--- src/rtl/dcache_controller.sv ---
// Direct-mapped, write-back, write-allocate data cache: 8 blocks of 4 bytes.
// Hits are served combinationally; misses run WRITEBACK/FETCH/UPDATE against block memory.
module dcache_controller (
    input  logic        CLK,
    input  logic        RESET,
    input  logic        READ,
    input  logic        WRITE,
    input  logic [7:0]  ADDRESS,
    input  logic [7:0]  WRITEDATA,
    output logic [7:0]  READDATA,
    output logic        BUSYWAIT,
    output logic        MEM_READ,
    output logic        MEM_WRITE,
    output logic [5:0]  MEM_ADDRESS,
    output logic [31:0] MEM_WRITEDATA,
    input  logic [31:0] MEM_READDATA,
    input  logic        MEM_BUSYWAIT
);

    typedef enum logic [1:0] {StIdle, StWriteback, StFetch, StUpdate} state_e;

    state_e      state_q, state_d;
    logic [7:0]  valid_q, dirty_q;
    logic [2:0]  tag_q  [8];
    logic [31:0] data_q [8];
    logic        seen_busy_q;
    logic [31:0] buffer_q;

    logic [2:0]  addr_tag, idx;
    logic [4:0]  bit_base;
    logic        hit, mem_done, req;

    assign addr_tag = ADDRESS[7:5];
    assign idx      = ADDRESS[4:2];
    assign bit_base = {ADDRESS[1:0], 3'b000};
    assign req      = READ | WRITE;
    assign hit      = valid_q[idx] & (tag_q[idx] == addr_tag);
    // Completion needs busywait seen high first, so a late-raising memory is not mistaken for done.
    assign mem_done = seen_busy_q & ~MEM_BUSYWAIT;

    always_ff @(posedge CLK or posedge RESET) begin
        if (RESET) begin
            state_q <= StIdle;
        end else begin
            state_q <= state_d;
        end
    end

    always_comb begin
        state_d = state_q;
        unique case (state_q)
            StIdle: begin
                if (req && !hit) begin
                    state_d = (valid_q[idx] && dirty_q[idx]) ? StWriteback : StFetch;
                end
            end
            StWriteback: if (mem_done) state_d = StFetch;
            StFetch:     if (mem_done) state_d = StUpdate;
            StUpdate:    state_d = StIdle;
            default:     state_d = StIdle;
        endcase
    end

    always_comb begin
        MEM_READ      = 1'b0;
        MEM_WRITE     = 1'b0;
        MEM_ADDRESS   = 6'h00;
        MEM_WRITEDATA = 32'h0;
        unique case (state_q)
            StWriteback: begin
                MEM_WRITE     = 1'b1;
                MEM_ADDRESS   = {tag_q[idx], idx};
                MEM_WRITEDATA = data_q[idx];
            end
            StFetch: begin
                MEM_READ    = 1'b1;
                MEM_ADDRESS = {addr_tag, idx};
            end
            default: ;
        endcase
        READDATA = hit ? data_q[idx][bit_base +: 8] : 8'h00;
        BUSYWAIT = ~RESET & req & ~((state_q == StIdle) & hit);
    end

    always_ff @(posedge CLK or posedge RESET) begin
        if (RESET) begin
            valid_q     <= 8'h00;
            dirty_q     <= 8'h00;
            seen_busy_q <= 1'b0;
            buffer_q    <= 32'h0;
            for (int i = 0; i < 8; i++) begin
                tag_q[i]  <= 3'h0;
                data_q[i] <= 32'h0;
            end
        end else begin
            if (state_q != state_d) begin
                seen_busy_q <= 1'b0;
            end else if ((state_q == StWriteback || state_q == StFetch) && MEM_BUSYWAIT) begin
                seen_busy_q <= 1'b1;
            end

            if (state_q == StFetch && mem_done) begin
                buffer_q <= MEM_READDATA;
            end

            if (state_q == StUpdate) begin
                data_q[idx]  <= buffer_q;
                tag_q[idx]   <= addr_tag;
                valid_q[idx] <= 1'b1;
                dirty_q[idx] <= 1'b0;
            end else if (state_q == StIdle && WRITE && hit) begin
                data_q[idx][bit_base +: 8] <= WRITEDATA;
                dirty_q[idx]               <= 1'b1;
            end
        end
    end

endmodule

--- config.mk ---
export PLATFORM = asap7
export DESIGN_NAME = dcache_controller
export DESIGN_NICKNAME = d
export VERILOG_FILES = /design/src/rtl/dcache_controller.sv
export SDC_FILE = /design/constraint.sdc
export NUM_CORES = 1
export LEC_CHECK = 0
export ABC_AREA = 1
export BUFFER_PORTS_ARGS = -buffer_cell BUFx2_ASAP7_75t_R
export CAP_MARGIN = 20
export CORE_MARGIN = 0.75
export CORE_UTILIZATION = 35
export CORNER = BC
export DETAILED_ROUTE_END_ITERATION = 7
export GPL_TIMING_DRIVEN = 0
export MAX_ROUTING_LAYER = M5
export RECOVER_POWER = 50
export SLEW_MARGIN = 10
export SYNTH_ARGS = -nofsm -noshare
export SYNTH_HDL_FRONTEND = slang
export SYNTH_SLANG_ARGS = --single-unit
--- constraint.sdc ---
# times in ps, capacitances in fF
create_clock -name CLK -period 1250 [get_ports CLK]
set_input_delay 250 -clock CLK [delete_from_list [all_inputs] [get_ports CLK]]
set_output_delay 250 -clock CLK [all_outputs]
set_load 5 [all_outputs]
==> results of run 1 <==
==> synthesized netlist by cell type <==
| cell | instances |
|---|---|
| OAI21x1_ASAP7_75t_R | 299 |
| AO22x1_ASAP7_75t_R | 15 |
| OA211x2_ASAP7_75t_R | 2 |
| INVx3_ASAP7_75t_R | 1 |
| INVx4_ASAP7_75t_R | 1 |
| BUFx3_ASAP7_75t_R | 37 |
| OR2x2_ASAP7_75t_R | 8 |
| AO32x1_ASAP7_75t_R | 162 |
| OR5x1_ASAP7_75t_R | 2 |
| TIEHIx1_ASAP7_75t_R | 1 |
| BUFx6f_ASAP7_75t_R | 6 |
| NAND2x1_ASAP7_75t_R | 303 |
| AND5x1_ASAP7_75t_R | 1 |
| DFFASRHQNx1_ASAP7_75t_R | 331 |
| AOI211x1_ASAP7_75t_R | 2 |
| OA21x2_ASAP7_75t_R | 32 |
| AOI22x1_ASAP7_75t_R | 21 |
| BUFx2_ASAP7_75t_R | 157 |
| AOI221x1_ASAP7_75t_R | 2 |
| NAND2x2_ASAP7_75t_R | 3 |
| INVx6_ASAP7_75t_R | 1 |
| AND4x1_ASAP7_75t_R | 1 |
| NOR2x2_ASAP7_75t_R | 3 |
| OA221x2_ASAP7_75t_R | 5 |
| INVx1_ASAP7_75t_R | 401 |
| OR4x1_ASAP7_75t_R | 14 |
| AOI21x1_ASAP7_75t_R | 42 |
| AO21x1_ASAP7_75t_R | 124 |
| NAND3x1_ASAP7_75t_R | 263 |
| BUFx4f_ASAP7_75t_R | 2 |
| BUFx12f_ASAP7_75t_R | 27 |
| NOR2x1_ASAP7_75t_R | 91 |
| NOR3x1_ASAP7_75t_R | 5 |
| AND3x1_ASAP7_75t_R | 107 |
| AND2x2_ASAP7_75t_R | 40 |
| AO221x1_ASAP7_75t_R | 21 |
==> logic make-up (layout without fill, tap and decap cells) <==
family	after synthesis	in the layout
and+or+nand+nor	841	841
other	1	331
AOI/OAI and AO/OA	727	727
buffers and inverters	633	772
DFF	331	331
==> registers in the layout, summed over array words and instances (netlist names) <==
signal	flops
buffer_q	32
data_q	256
dirty_q	8
seen_busy_q	1
state_q	2
tag_q	24
valid_q	8
==> worst paths after layout <==
kind                       depth (start not counted)  slack [ps]  startpoint     endpoint
setup / recovery                                  12         466  ADDRESS[2]  READDATA[0]
hold / removal                                     1          39  valid_q[0]   valid_q[0]
setup reg to reg                                   8         923  state_q[1]   data_q[52]
hold reg to reg                                    1          39  valid_q[0]   valid_q[0]
max in group asynchronous                          4         733       RESET   data_q[14]
min in group asynchronous                          2         213       RESET     tag_q[6]
==> per-layer routing <==
layer  up-vias  GRT usage [%]
M1        9117              -
M2       15200           29.3
M3        2178           23.6
M4         236           2.87
M5           0           1.30
M6           0              -
M7           -              -
==> through the flow <==
stage,hold WS [ps],power [mW],cell area (µm²),util [%],setup slack [ps]
after global routing,40.0,1.67,382,39.3,463
final,38.8,1.63,382,39.3,466
after CTS,39.1,1.62,383,39.5,473
after detailed placement,38.9,1.29,374,38.6,473
after global placement,38.6,1.29,373,38.4,114
after floorplan,37.4,1.16,357,-,281
==> power by group <==
part           switching (mW)  total, mW  internal [mW]
Sequential             0.0484      0.500          0.451
Combinational           0.545      0.796          0.251
Clock                   0.160      0.333          0.173
Total                   0.753       1.63          0.875
==> layout make-up <==
class	instances	area [µm²]	area share [%]
Sequential cell	331	125	32.8
Clock buffer	28	7.44	1.95
Tie cell	331	14.5	3.79
Timing Repair Buffer	102	7.44	1.95
Inverter	404	17.8	4.66
Tap cell	288	8.40	2.20
Buffer	229	22.9	5.98
Multi-Input combinational cell	1568	177	46.3
Clock inverter	9	1.34	0.351
==> load_flow_metrics.sql, run 1 <==
INSERT INTO impl_metrics (metric_group, metric, value, unit) VALUES
('setup_path', 'slowest_stage', 'AND5x1_ASAP7_75t_R', ''),
('die', 'design.portCount', '102', ''),
('clock_tree', 'post_cts_resize_count', '0', ''),
('die', 'num_rows', '115', ''),
('route', 'drt.antenna.violating_nets', '0', ''),
('setup_path', 'worst_ep_arrival_time', '534', 'ps'),
('setup_path', 'cp_capture_type', 'primary output', ''),
('synthesis', 'netlist_top_cells_area', 'DFFASRHQNx1_ASAP7_75t_R, NAND3x1_ASAP7_75t_R, OAI21x1_ASAP7_75t_R', ''),
('timing', 'drv_slew', '205', ''),
('route', 'route.detailed.drc', '0', ''),
('cells_and_area', 'n_antenna_cell', '0', ''),
('cells_and_area', 'fillCellCount', '5017', ''),
('placement', 'dp.final_hpwl', '8210', 'µm'),
('global_route', 'grt_first_pass_wirelength', '15000', 'µm'),
('run', 'cap_violations', '0', ''),
('run_status', 'failed_checks', 'slew limit', ''),
('synthesis', 'synth_simple_gate_area_share', '27.3', '%'),
('placement', 'placer_congestion', '0.729', ''),
('cells_and_area', 'synth_to_final_area_change', '11.4', '%'),
('synthesis', 'syn_area_per_cell', '0.135', 'µm²'),
('clock_tree', 'ctsLongestPathBuffers', '3', ''),
('power_and_ir_drop', 'power.ir.vdd_worst', '1.77', 'mV'),
('route', 'first_pass_iters', '6', ''),
('route', 'detail_route.wirelength', '10800', 'µm'),
('clock_tree', 'tritoncts_clock_tree', 'done', ''),
('timing', 'report.final.setup_viol', '0', ''),
('route', 'via_density_per_instance', '8.13', ''),
('timing', 'achievable-frequency', '1270', 'MHz'),
('route', 'vias', '26800', ''),
('synthesis', 'synthesis.yosys.warnings', '1', ''),
('setup_path', 'timing.critical_path.cells', 'BUFx6f, INVx3, BUFx4f, BUFx3, NOR2x1, BUFx3, BUFx2, AOI22x1, AND5x1, OA21x2, AOI21x1, BUFx2', ''),
('global_route', 'overall_track_demand_over_capacity_in_global_routing', '15.2', '%'),
('route', 'route.layer.m2.wl', '3970', 'µm'),
('clock_tree', 'cts_buffers', '21', ''),
('timing', 'fin_setup_tns', '0', 'ps'),
('synthesis', 'synth_comb_area_leader', 'simple AND/OR/NAND/NOR gates', ''),
('route', 'total_length_of_routed_m4_wires', '1410', 'µm'),
('run_status', 'run_status', 'complete, but fails checks', ''),
('synthesis', 'synthDominantCellAreaShare', '36.6', '%'),
('timing', 'layout_min_cycle_time', '784', 'ps'),
('clock_tree', 'cts_setup_buffers', '0', ''),
('die', 'core', '971', 'µm²'),
('route', 'detailed_routed_wire_length_on_m3', '5200', 'µm'),
('setup_path', 'critPathMaxStageDelay', '37', 'ps'),
('synthesis', 'synth_sequential_area_ratio', '36.6', '%'),
('timing', 'maxSlewHeadroom', '-19.0', '%'),
('worst_hold_path', 'hold_path.class', 'reg -> reg', ''),
('clock_tree', 'clock_sinks', '331', ''),
('timing', 'report.final.hold_viol_count', '0', ''),
('setup_path', 'worst_path_dominant_cell_family', 'buffers and inverters', ''),
('clock_tree', 'holdBufCountCts', '0', ''),
('cells_and_area', 'layout_cell_share_with_drive_strength_beyond_1', '15.4', '%'),
('route', 'drt_iter0_markers', '600', ''),
('clock_tree', 'clock_transition_at_path_regs', '15', 'ps'),
('power_and_ir_drop', 'p_per_area', '4260', 'mW/mm²'),
('setup_path', 'required', '1000', 'ps'),
('placement', 'quantity_of_i_o_buffers_inserted_on_ports', '98', ''),
('synthesis', 'synth-adder-area-share', '0', '%'),
('global_route', 'pin_count_of_the_biggest_net_entering_global_routing', '88', ''),
('synthesis', 'synth_compound_gate_area_share', '24.2', '%'),
('clock_tree', 'htree_levels', '1', ''),
('synthesis', 'synthesis_stage_register_bit_count', '331', ''),
('route', 'route.detailed.wl_per_inst', '3.29', 'µm'),
('global_route', 'grt_pass1_vias', '22400', ''),
('setup_path', 'criticalPathCategory', 'in -> out', ''),
('synthesis', 'ys_types', '36', ''),
('cells_and_area', 'finish.cell_count_without_fillers', '3290', ''),
('timing', 'tightestPinTransition', '381', 'ps'),
('cells_and_area', 'nets', '3041', ''),
('placement', 'dp.cells', '3253', ''),
('setup_path', 'critical_path_peak_fanout', '10', '');
Note: power is estimated with default switching activity, not from simulation.
==> inputs of run 2 (changes only) <==
- ABC_AREA: 1 -> 0
- clock period: 1250 -> 655 ps (I/O delays scaled with it)
==> load_flow_metrics.sql, run 2 <==
INSERT INTO impl_metrics (metric_group, metric, value, unit) VALUES
('timing', 'setup_skew', '10.4', 'ps'),
('synthesis', 'synthesis_stage_register_bit_count', '331', ''),
('placement', 'placer_congestion', '0.726', ''),
('global_route', 'use_m3', '29.5', '%'),
('synthesis', 'synthDominantCellAreaShare', '35.0', '%'),
('global_route', 'overall_track_demand_over_capacity_in_global_routing', '18.7', '%'),
('timing', 'min_period_over_period', '93.9', '%'),
('clock_tree', 'cts_buffers', '21', ''),
('global_route', 'grt-ovfl-total', '0', ''),
('route', 'drt.antenna.violating_nets', '0', ''),
('global_route', 'grt_first_pass_wirelength', '18700', 'µm'),
('cells_and_area', 'nets', '3027', ''),
('synthesis', 'post-synth-top-count-cell', 'DFFASRHQNx1_ASAP7_75t_R', ''),
('setup_path', 'criticalPathCategory', 'in -> out', ''),
('clock_tree', 'clock_sinks', '331', ''),
('timing', 'fin_setup_tns', '0', 'ps'),
('cells_and_area', 'synth_to_final_area_change', '10.7', '%'),
('synthesis', 'postSynth.topFlopCell', 'DFFASRHQNx1_ASAP7_75t_R', ''),
('power_and_ir_drop', 'power.ir.vdd_worst', '3.12', 'mV'),
('clock_tree', 'clockRootBuffer', 'BUFx8_ASAP7_75t_R', ''),
('cells_and_area', 'largest_register', 'data_q', ''),
('route', 'drt_iter0_markers', '909', ''),
('cells_and_area', 'layout_cell_share_with_drive_strength_beyond_1', '35.3', '%'),
('run_status', 'run_status', 'complete, but fails checks', ''),
('synthesis', 'ys_types', '35', ''),
('die', 'die_area', '0.00112', 'mm²'),
('synthesis', 'synth_cells', '2528', ''),
('synthesis', 'syn_area_per_cell', '0.142', 'µm²'),
('timing', 'achievable-frequency', '1630', 'MHz'),
('synthesis', 'synthTopCellsByCount', 'DFFASRHQNx1_ASAP7_75t_R, NAND2x1_ASAP7_75t_R, BUFx2_ASAP7_75t_R, OR4x1_ASAP7_75t_R, OA21x2_ASAP7_75t_R', ''),
('placement', 'quantity_of_i_o_buffers_inserted_on_ports', '89', ''),
('power_and_ir_drop', 'total_leakage_power', '216', 'nW'),
('setup_path', 'critical-path-top-cell-by-count', 'BUFx2_ASAP7_75t_R', ''),
('worst_hold_path', 'hold_path.class', 'reg -> reg', ''),
('clock_tree', 'insertion_delay', '75', 'ps'),
('cells_and_area', 'layout_top_registers', 'data_q x256, buffer_q x32, tag_q x24', ''),
('synthesis', 'ys_async_sr_fraction', '100', '%'),
('power_and_ir_drop', 'report.power.total', '3.53', 'mW'),
('clock_tree', 'post_cts_resize_count', '0', ''),
('route', 'vias', '30600', ''),
('cells_and_area', 'largest_reg_flops', '256', ''),
('cells_and_area', 'layout_common_cells', 'BUFx2_ASAP7_75t_R, DFFASRHQNx1_ASAP7_75t_R, TIEHIx1_ASAP7_75t_R', ''),
('placement', 'dp.final_hpwl', '10200', 'µm'),
('run', 'cap_violations', '1', ''),
('die', 'design.portCount', '102', ''),
('setup_path', 'reg2reg_setup_slack', '336', 'ps'),
('die', 'core', '0.00102', 'mm²'),
('setup_path', 'timing.critical_path.cells', 'BUFx6f, INVx1, BUFx2, NAND2x1, BUFx3, BUFx2, OAI22x1, OR4x1, OA211x2, OA21x2, BUFx2', ''),
('clock_tree', 'clock_transition_at_path_regs', '13', 'ps'),
('route', 'detail_route.wirelength', '13900', 'µm'),
('die', 'die_h', '33.5', 'µm'),
('route', 'route.detailed.drc', '0', ''),
('global_route', 'pin_count_of_the_biggest_net_entering_global_routing', '83', ''),
('clock_tree', 'cts_setup_buffers', '0', ''),
('timing', 'rsz0062_at_grt', 'false', ''),
('clock_tree', 'tritoncts_clock_tree', 'done', ''),
('timing', 'report.final.setup_viol', '0', ''),
('route', 'via_density_per_instance', '9.31', ''),
('timing', 'tightestPinTransition', '518', 'ps'),
('global_route', 'grt-busiest-layer', 'M2', ''),
('timing', 'layout_min_cycle_time', '615', 'ps'),
('clock_tree', 'holdBufCountCts', '0', ''),
('cells_and_area', 'mostFrequentLayoutCell', 'BUFx2_ASAP7_75t_R', ''),
('global_route', 'm2_usage', '31.6', '%'),
('die', 'die-width', '33.5', 'µm'),
('global_route', 'grt_pass1_vias', '25300', ''),
('run_status', 'failed_checks', 'capacitance limit, slew limit', ''),
('synthesis', 'synth_sequential_area_ratio', '35.0', '%'),
('clock_tree', 'ctsLongestPathBuffers', '3', ''),
('synthesis', 'netlist_top_cells_area', 'DFFASRHQNx1_ASAP7_75t_R, NAND2x1_ASAP7_75t_R, OR4x1_ASAP7_75t_R', ''),
('setup_path', 'critical_path.startpoint_type', 'primary input', ''),
('global_route', 'globalRoutem4Util', '5.48', '%'),
('clock_tree', 'htree_levels', '1', ''),
('setup_path', 'required', '524', 'ps'),
('synthesis', 'synthesis.yosys.warnings', '1', ''),
('timing', 'drv_slew', '150', ''),
('route', 'first_pass_iters', '5', ''),
('power_and_ir_drop', 'p_per_area', '8890', 'mW/mm²'),
('setup_path', 'worst_ep_arrival_time', '484', 'ps'),
('route', 'route.detailed.wl_per_inst', '4.24', 'µm'),
('setup_path', 'cp_capture_type', 'primary output', ''),
('die', 'num_rows', '118', ''),
('die', 'effective_utilization_at_floorplan', '35.2', '%'),
('synthesis', 'post_synth_instance_area', '358', 'µm²'),
('setup_path', 'slowest_stage', 'NAND2x1_ASAP7_75t_R', ''),
('synthesis', 'synth_top_area_cell', 'DFFASRHQNx1_ASAP7_75t_R', ''),
('setup_path', 'critPathMaxStageDelay', '55', 'ps'),
('timing', 'report.final.hold_viol_count', '0', ''),
('cells_and_area', 'n_antenna_cell', '0', ''),
('timing', 'maxSlewHeadroom', '-61.8', '%'),
('setup_path', 'critical_path_peak_fanout', '10', '');
==> run 2: cell types whose count changed in the layout (fill, tap and decap cells not counted), sizes merged, moves of 60 or more <==
cell / change
AO21: -105
BUF: +68
OAI21: -150
OA21: +161
AND4: +60
NAND3: -258
INV: -380
OAI22: +108
OA211: +152
OR4: +201
OR3: +121
AO32: -162
OA31: +72
==> run 2: final cells by class <==
cell class | instances | area [µm²]
buffer | 304 | 25.4
clock buffer | 30 | 8.16
clock inverter | 7 | 0.583
fill | 5108 | 621
inverter | 24 | 1.08
multi-input combinational | 1868 | 206
sequential | 331 | 125
tap | 296 | 8.63
tie | 331 | 14.5
timing repair buffer | 93 | 6.78
==> run 2: path summary, 6_finish.rpt <==
kind | to | cells past startpoint | startpoint
max reg2reg | data_q[127] | 9 | tag_q[14]
max in group asynchronous | data_q[65] | 4 | RESET
min | valid_q[7] | 1 | valid_q[7]
max | READDATA[0] | 11 | ADDRESS[2]
min in group asynchronous | tag_q[13] | 2 | RESET
min reg2reg | valid_q[7] | 1 | valid_q[7]
==> run 2: critical path, delay by kind of cell <==
kind,cells,cell delay [ps]
AND/OR/NAND/NOR,2,92
buffers and inverters,6,174
AO/OA/AOI/OAI,3,68
==> run 2: cell families (layout without fill, tap and decap cells) <==
group	count (synthesis)	count (layout)	share of synthesized area [%]
simple gates	1065	1065	27.3
compound gates	803	803	30.3
flops	331	331	35.0
buf+inv	328	458	7.41
other cells	1	331	0.0122
==> run 2: layer usage <==
layer  routed length, µm  part of all wire, %
M2                  4570                   33
M3                  6830                   49
M4                  1940                   14
M5                   600                  4.3
M6                     0                    0
M7                     0                    0
==> run 2: power breakdown <==
group	internal, mW	switching (mW)	leakage (nW)
registers	0.971	0.239	38.0
clock network	0.357	0.307	8.50
logic	0.705	0.952	170
total	2.03	1.50	216
==> run 2: through the flow <==
| stage | cell area [µm²] | worst slack [ps] | hold slack (ps) | util [%] | cells |
|---|---|---|---|---|---|
| floorplan | 373 | 167 | 35.2 | - | 2858 |
| global placement | 388 | 64.8 | 36.4 | 38.1 | 3243 |
| detailed placement | 389 | 73.7 | 36.6 | 38.2 | 3247 |
| CTS | 398 | 73.6 | 36.9 | 39.1 | 3284 |
| global route | 397 | 43.5 | 37.8 | 39.0 | 3284 |
| finish | 397 | 39.8 | 36.6 | 39.0 | 3284 |
==> inputs of run 3 (changes only) <==
==> constraint.sdc (replaced) <==
# times in ps, capacitances in fF
create_clock -name CLK -period 662 [get_ports CLK]
set_input_delay 33.1 -clock CLK [delete_from_list [all_inputs] [get_ports CLK]]
set_output_delay 33.1 -clock CLK [all_outputs]
set_load 5 [all_outputs]
==> load_flow_metrics.sql, run 3 (synthesized netlist as in run 2, its figures left out) <==
INSERT INTO impl_metrics (metric_group, metric, value, unit) VALUES
('placement', 'quantity_of_i_o_buffers_inserted_on_ports', '89', ''),
('setup_path', 'cp_capture_type', 'async pin', ''),
('setup_path', 'timing.critical_path.cells', 'BUFx2, BUFx2, BUFx2, BUFx2, INVx1, BUFx2, BUFx2', ''),
('global_route', 'grt_pass1_vias', '25900', ''),
('route', 'detailed_routed_wire_length_on_m3', '6880', 'µm'),
('placement', 'placer_congestion', '0.726', ''),
('route', 'via_density_per_instance', '9.17', ''),
('worst_hold_path', 'hold_path.startpoint', 'MEM_READDATA[30]', ''),
('run', 'cap_violations', '1', ''),
('global_route', 'grt_first_pass_wirelength', '18900', 'µm'),
('clock_tree', 'cts_setup_buffers', '0', ''),
('route', 'detail_route.wirelength', '14000', 'µm'),
('timing', 'rsz0062_at_grt', 'false', ''),
('global_route', 'overall_track_demand_over_capacity_in_global_routing', '18.8', '%'),
('power_and_ir_drop', 'p_per_area', '8750', 'mW/mm²'),
('route', 'first_pass_iters', '5', ''),
('timing', 'report.final.hold_viol_count', '0', ''),
('cells_and_area', 'largest_reg_flops', '256', ''),
('die', 'die_area', '0.00112', 'mm²'),
('timing', 'setup_skew', '11.9', 'ps'),
('power_and_ir_drop', 'total_leakage_power', '222', 'nW'),
('timing', 'drv_slew', '145', ''),
('setup_path', 'critical_path.startpoint_type', 'primary input', ''),
('global_route', 'grt-ovfl-total', '0', ''),
('setup_path', 'critical-path-top-cell-by-count', 'BUFx2_ASAP7_75t_R', ''),
('worst_hold_path', 'timing.hold.worst_path_depth', '5', ''),
('cells_and_area', 'layout_common_cells', 'BUFx2_ASAP7_75t_R, DFFASRHQNx1_ASAP7_75t_R, TIEHIx1_ASAP7_75t_R', ''),
('clock_tree', 'clockRootBuffer', 'BUFx8_ASAP7_75t_R', ''),
('die', 'effective_utilization_at_floorplan', '35.2', '%'),
('cells_and_area', 'nets', '3151', ''),
('setup_path', 'critical_path_peak_fanout', '70', ''),
('die', 'core', '0.00102', 'mm²'),
('cells_and_area', 'finish.cell_count_without_fillers', '3408', ''),
('setup_path', 'worst_ep_arrival_time', '501', 'ps'),
('die', 'die-width', '33.5', 'µm'),
('die', 'num_rows', '118', ''),
('timing', 'holdWs', '5.95', 'ps'),
('global_route', 'pin_count_of_the_biggest_net_entering_global_routing', '83', ''),
('setup_path', 'critPathMaxStageDelay', '161', 'ps'),
('cells_and_area', 'layout_top_registers', 'data_q x256, buffer_q x32, tag_q x24', ''),
('clock_tree', 'tritoncts_clock_tree', 'done', ''),
('power_and_ir_drop', 'power.ir.vdd_worst', '3.09', 'mV'),
('clock_tree', 'htree_levels', '1', ''),
('timing', 'min_period_over_period', '61.4', '%'),
('setup_path', 'slowest_stage', 'INVx1_ASAP7_75t_R', ''),
('setup_path', 'required', '757', 'ps'),
('run_status', 'failed_checks', 'capacitance limit, slew limit', ''),
('placement', 'dp.final_hpwl', '10200', 'µm'),
('timing', 'maxSlewHeadroom', '-50.1', '%'),
('route', 'route.detailed.drc', '0', ''),
('placement', 'dp.cells', '3247', ''),
('setup_path', 'reg2reg_from', 'tag_q[14]', ''),
('cells_and_area', 'mostFrequentLayoutCell', 'BUFx2_ASAP7_75t_R', ''),
('clock_tree', 'ctsLongestPathBuffers', '3', ''),
('die', 'design.portCount', '102', ''),
('cells_and_area', 'fillCellCount', '5162', ''),
('route', 'route.layer.m2.wl', '4610', 'µm'),
('timing', 'layout_min_cycle_time', '406', 'ps'),
('cells_and_area', 'synth_to_final_area_change', '13.3', '%'),
('timing', 'fin_setup_tns', '0', 'ps'),
('worst_hold_path', 'hold_path.class', 'in -> reg', ''),
('cells_and_area', 'n_antenna_cell', '0', ''),
('timing', 'achievable-frequency', '2460', 'MHz'),
('setup_path', 'criticalPathCategory', 'in -> async', ''),
('route', 'drt.antenna.violating_nets', '0', ''),
('run_status', 'run_status', 'complete, but fails checks', ''),
('clock_tree', 'cts_buffers', '21', ''),
('route', 'total_length_of_routed_m4_wires', '1940', 'µm'),
('timing', 'report.final.setup_viol', '0', ''),
('route', 'vias', '31300', ''),
('cells_and_area', 'largest_register', 'data_q', ''),
('cells_and_area', 'layout_cell_share_with_drive_strength_beyond_1', '37.9', '%'),
('route', 'drt_iter0_markers', '917', ''),
('setup_path', 'startpoint', 'RESET', ''),
('clock_tree', 'insertion_delay', '77', 'ps'),
('clock_tree', 'clock_sinks', '331', ''),
('setup_path', 'ff2ff_path_depth', '9', ''),
('timing', 'tightestPinTransition', '480', 'ps'),
('clock_tree', 'clock_transition_at_path_regs', '16', 'ps'),
('route', 'route.detailed.wl_per_inst', '4.11', 'µm'),
('die', 'die_h', '33.5', 'µm');
-- run 3: cell types whose count changed in the layout (fill, tap and decap cells not counted) --
cell,delta
INVx3_ASAP7_75t_R,+1
INVx1_ASAP7_75t_R,-1
BUFx2_ASAP7_75t_R,+121
BUFx3_ASAP7_75t_R,+3
-- run 3: routing by layer --
layer | GRT usage, % | share of wire, % | up-vias
M1 | - | - | 10100
M2 | 31.8 | 33 | 17800
M3 | 29.7 | 49 | 2957
M4 | 5.47 | 14 | 386
M5 | 3.53 | 4.1 | 0
M6 | - | 0 | 0
M7 | - | 0 | -
-- run 3: stage by stage --
step	area [µm²]	setup WS [ps]	utilization [%]	power, mW
6_report	406	256	39.9	3.55
5_1_grt	406	219	39.9	3.61
4_1_cts	407	267	40.0	3.51
3_5_place_dp	389	277	38.2	2.81
3_3_place_gp	388	170	38.1	2.81
2_1_floorplan	373	316	-	2.49
-- run 3: worst max-delay path: cells and delay by family --
family / cells / cell delay (ps)
buf+inv: 7 / 390
-- run 3: final timing paths --
| check | end | slack (ps) |
|---|---|---|
| max | data_q[65] | 256 |
| min | buffer_q[30] | 6 |
| max reg2reg | data_q[186] | 343 |
| min reg2reg | valid_q[7] | 37 |
| max in group CLK | READDATA[1] | 265 |
| min in group asynchronous | valid_q[1] | 101 |
-- run 3: where the power goes --
part | internal [mW] | total [mW] | switching [mW]
sequential | 0.960 | 1.20 | 0.236
clock | 0.354 | 0.660 | 0.306
combinational | 0.740 | 1.70 | 0.956
total | 2.05 | 3.55 | 1.50
-- run 3: final cells by class --
class / instances / area [µm²] / share of cell area [%]
clock buffer: 30 / 8.16 / 2.01
sequential: 331 / 125 / 30.9
multi-input combinational: 1868 / 206 / 50.8
inverter: 24 / 1.11 / 0.273
buffer: 304 / 25.5 / 6.27
tie: 331 / 14.5 / 3.56
clock inverter: 7 / 0.583 / 0.144
tap: 296 / 8.63 / 2.13
timing repair buffer: 217 / 15.8 / 3.90
-- run 3: what timing repair did --
action / 4_1_cts / 5_1_grt
hold endpoints to repair: 131 / 0
hold buffers: 124 / 0
gates resized for setup: 0 / 0
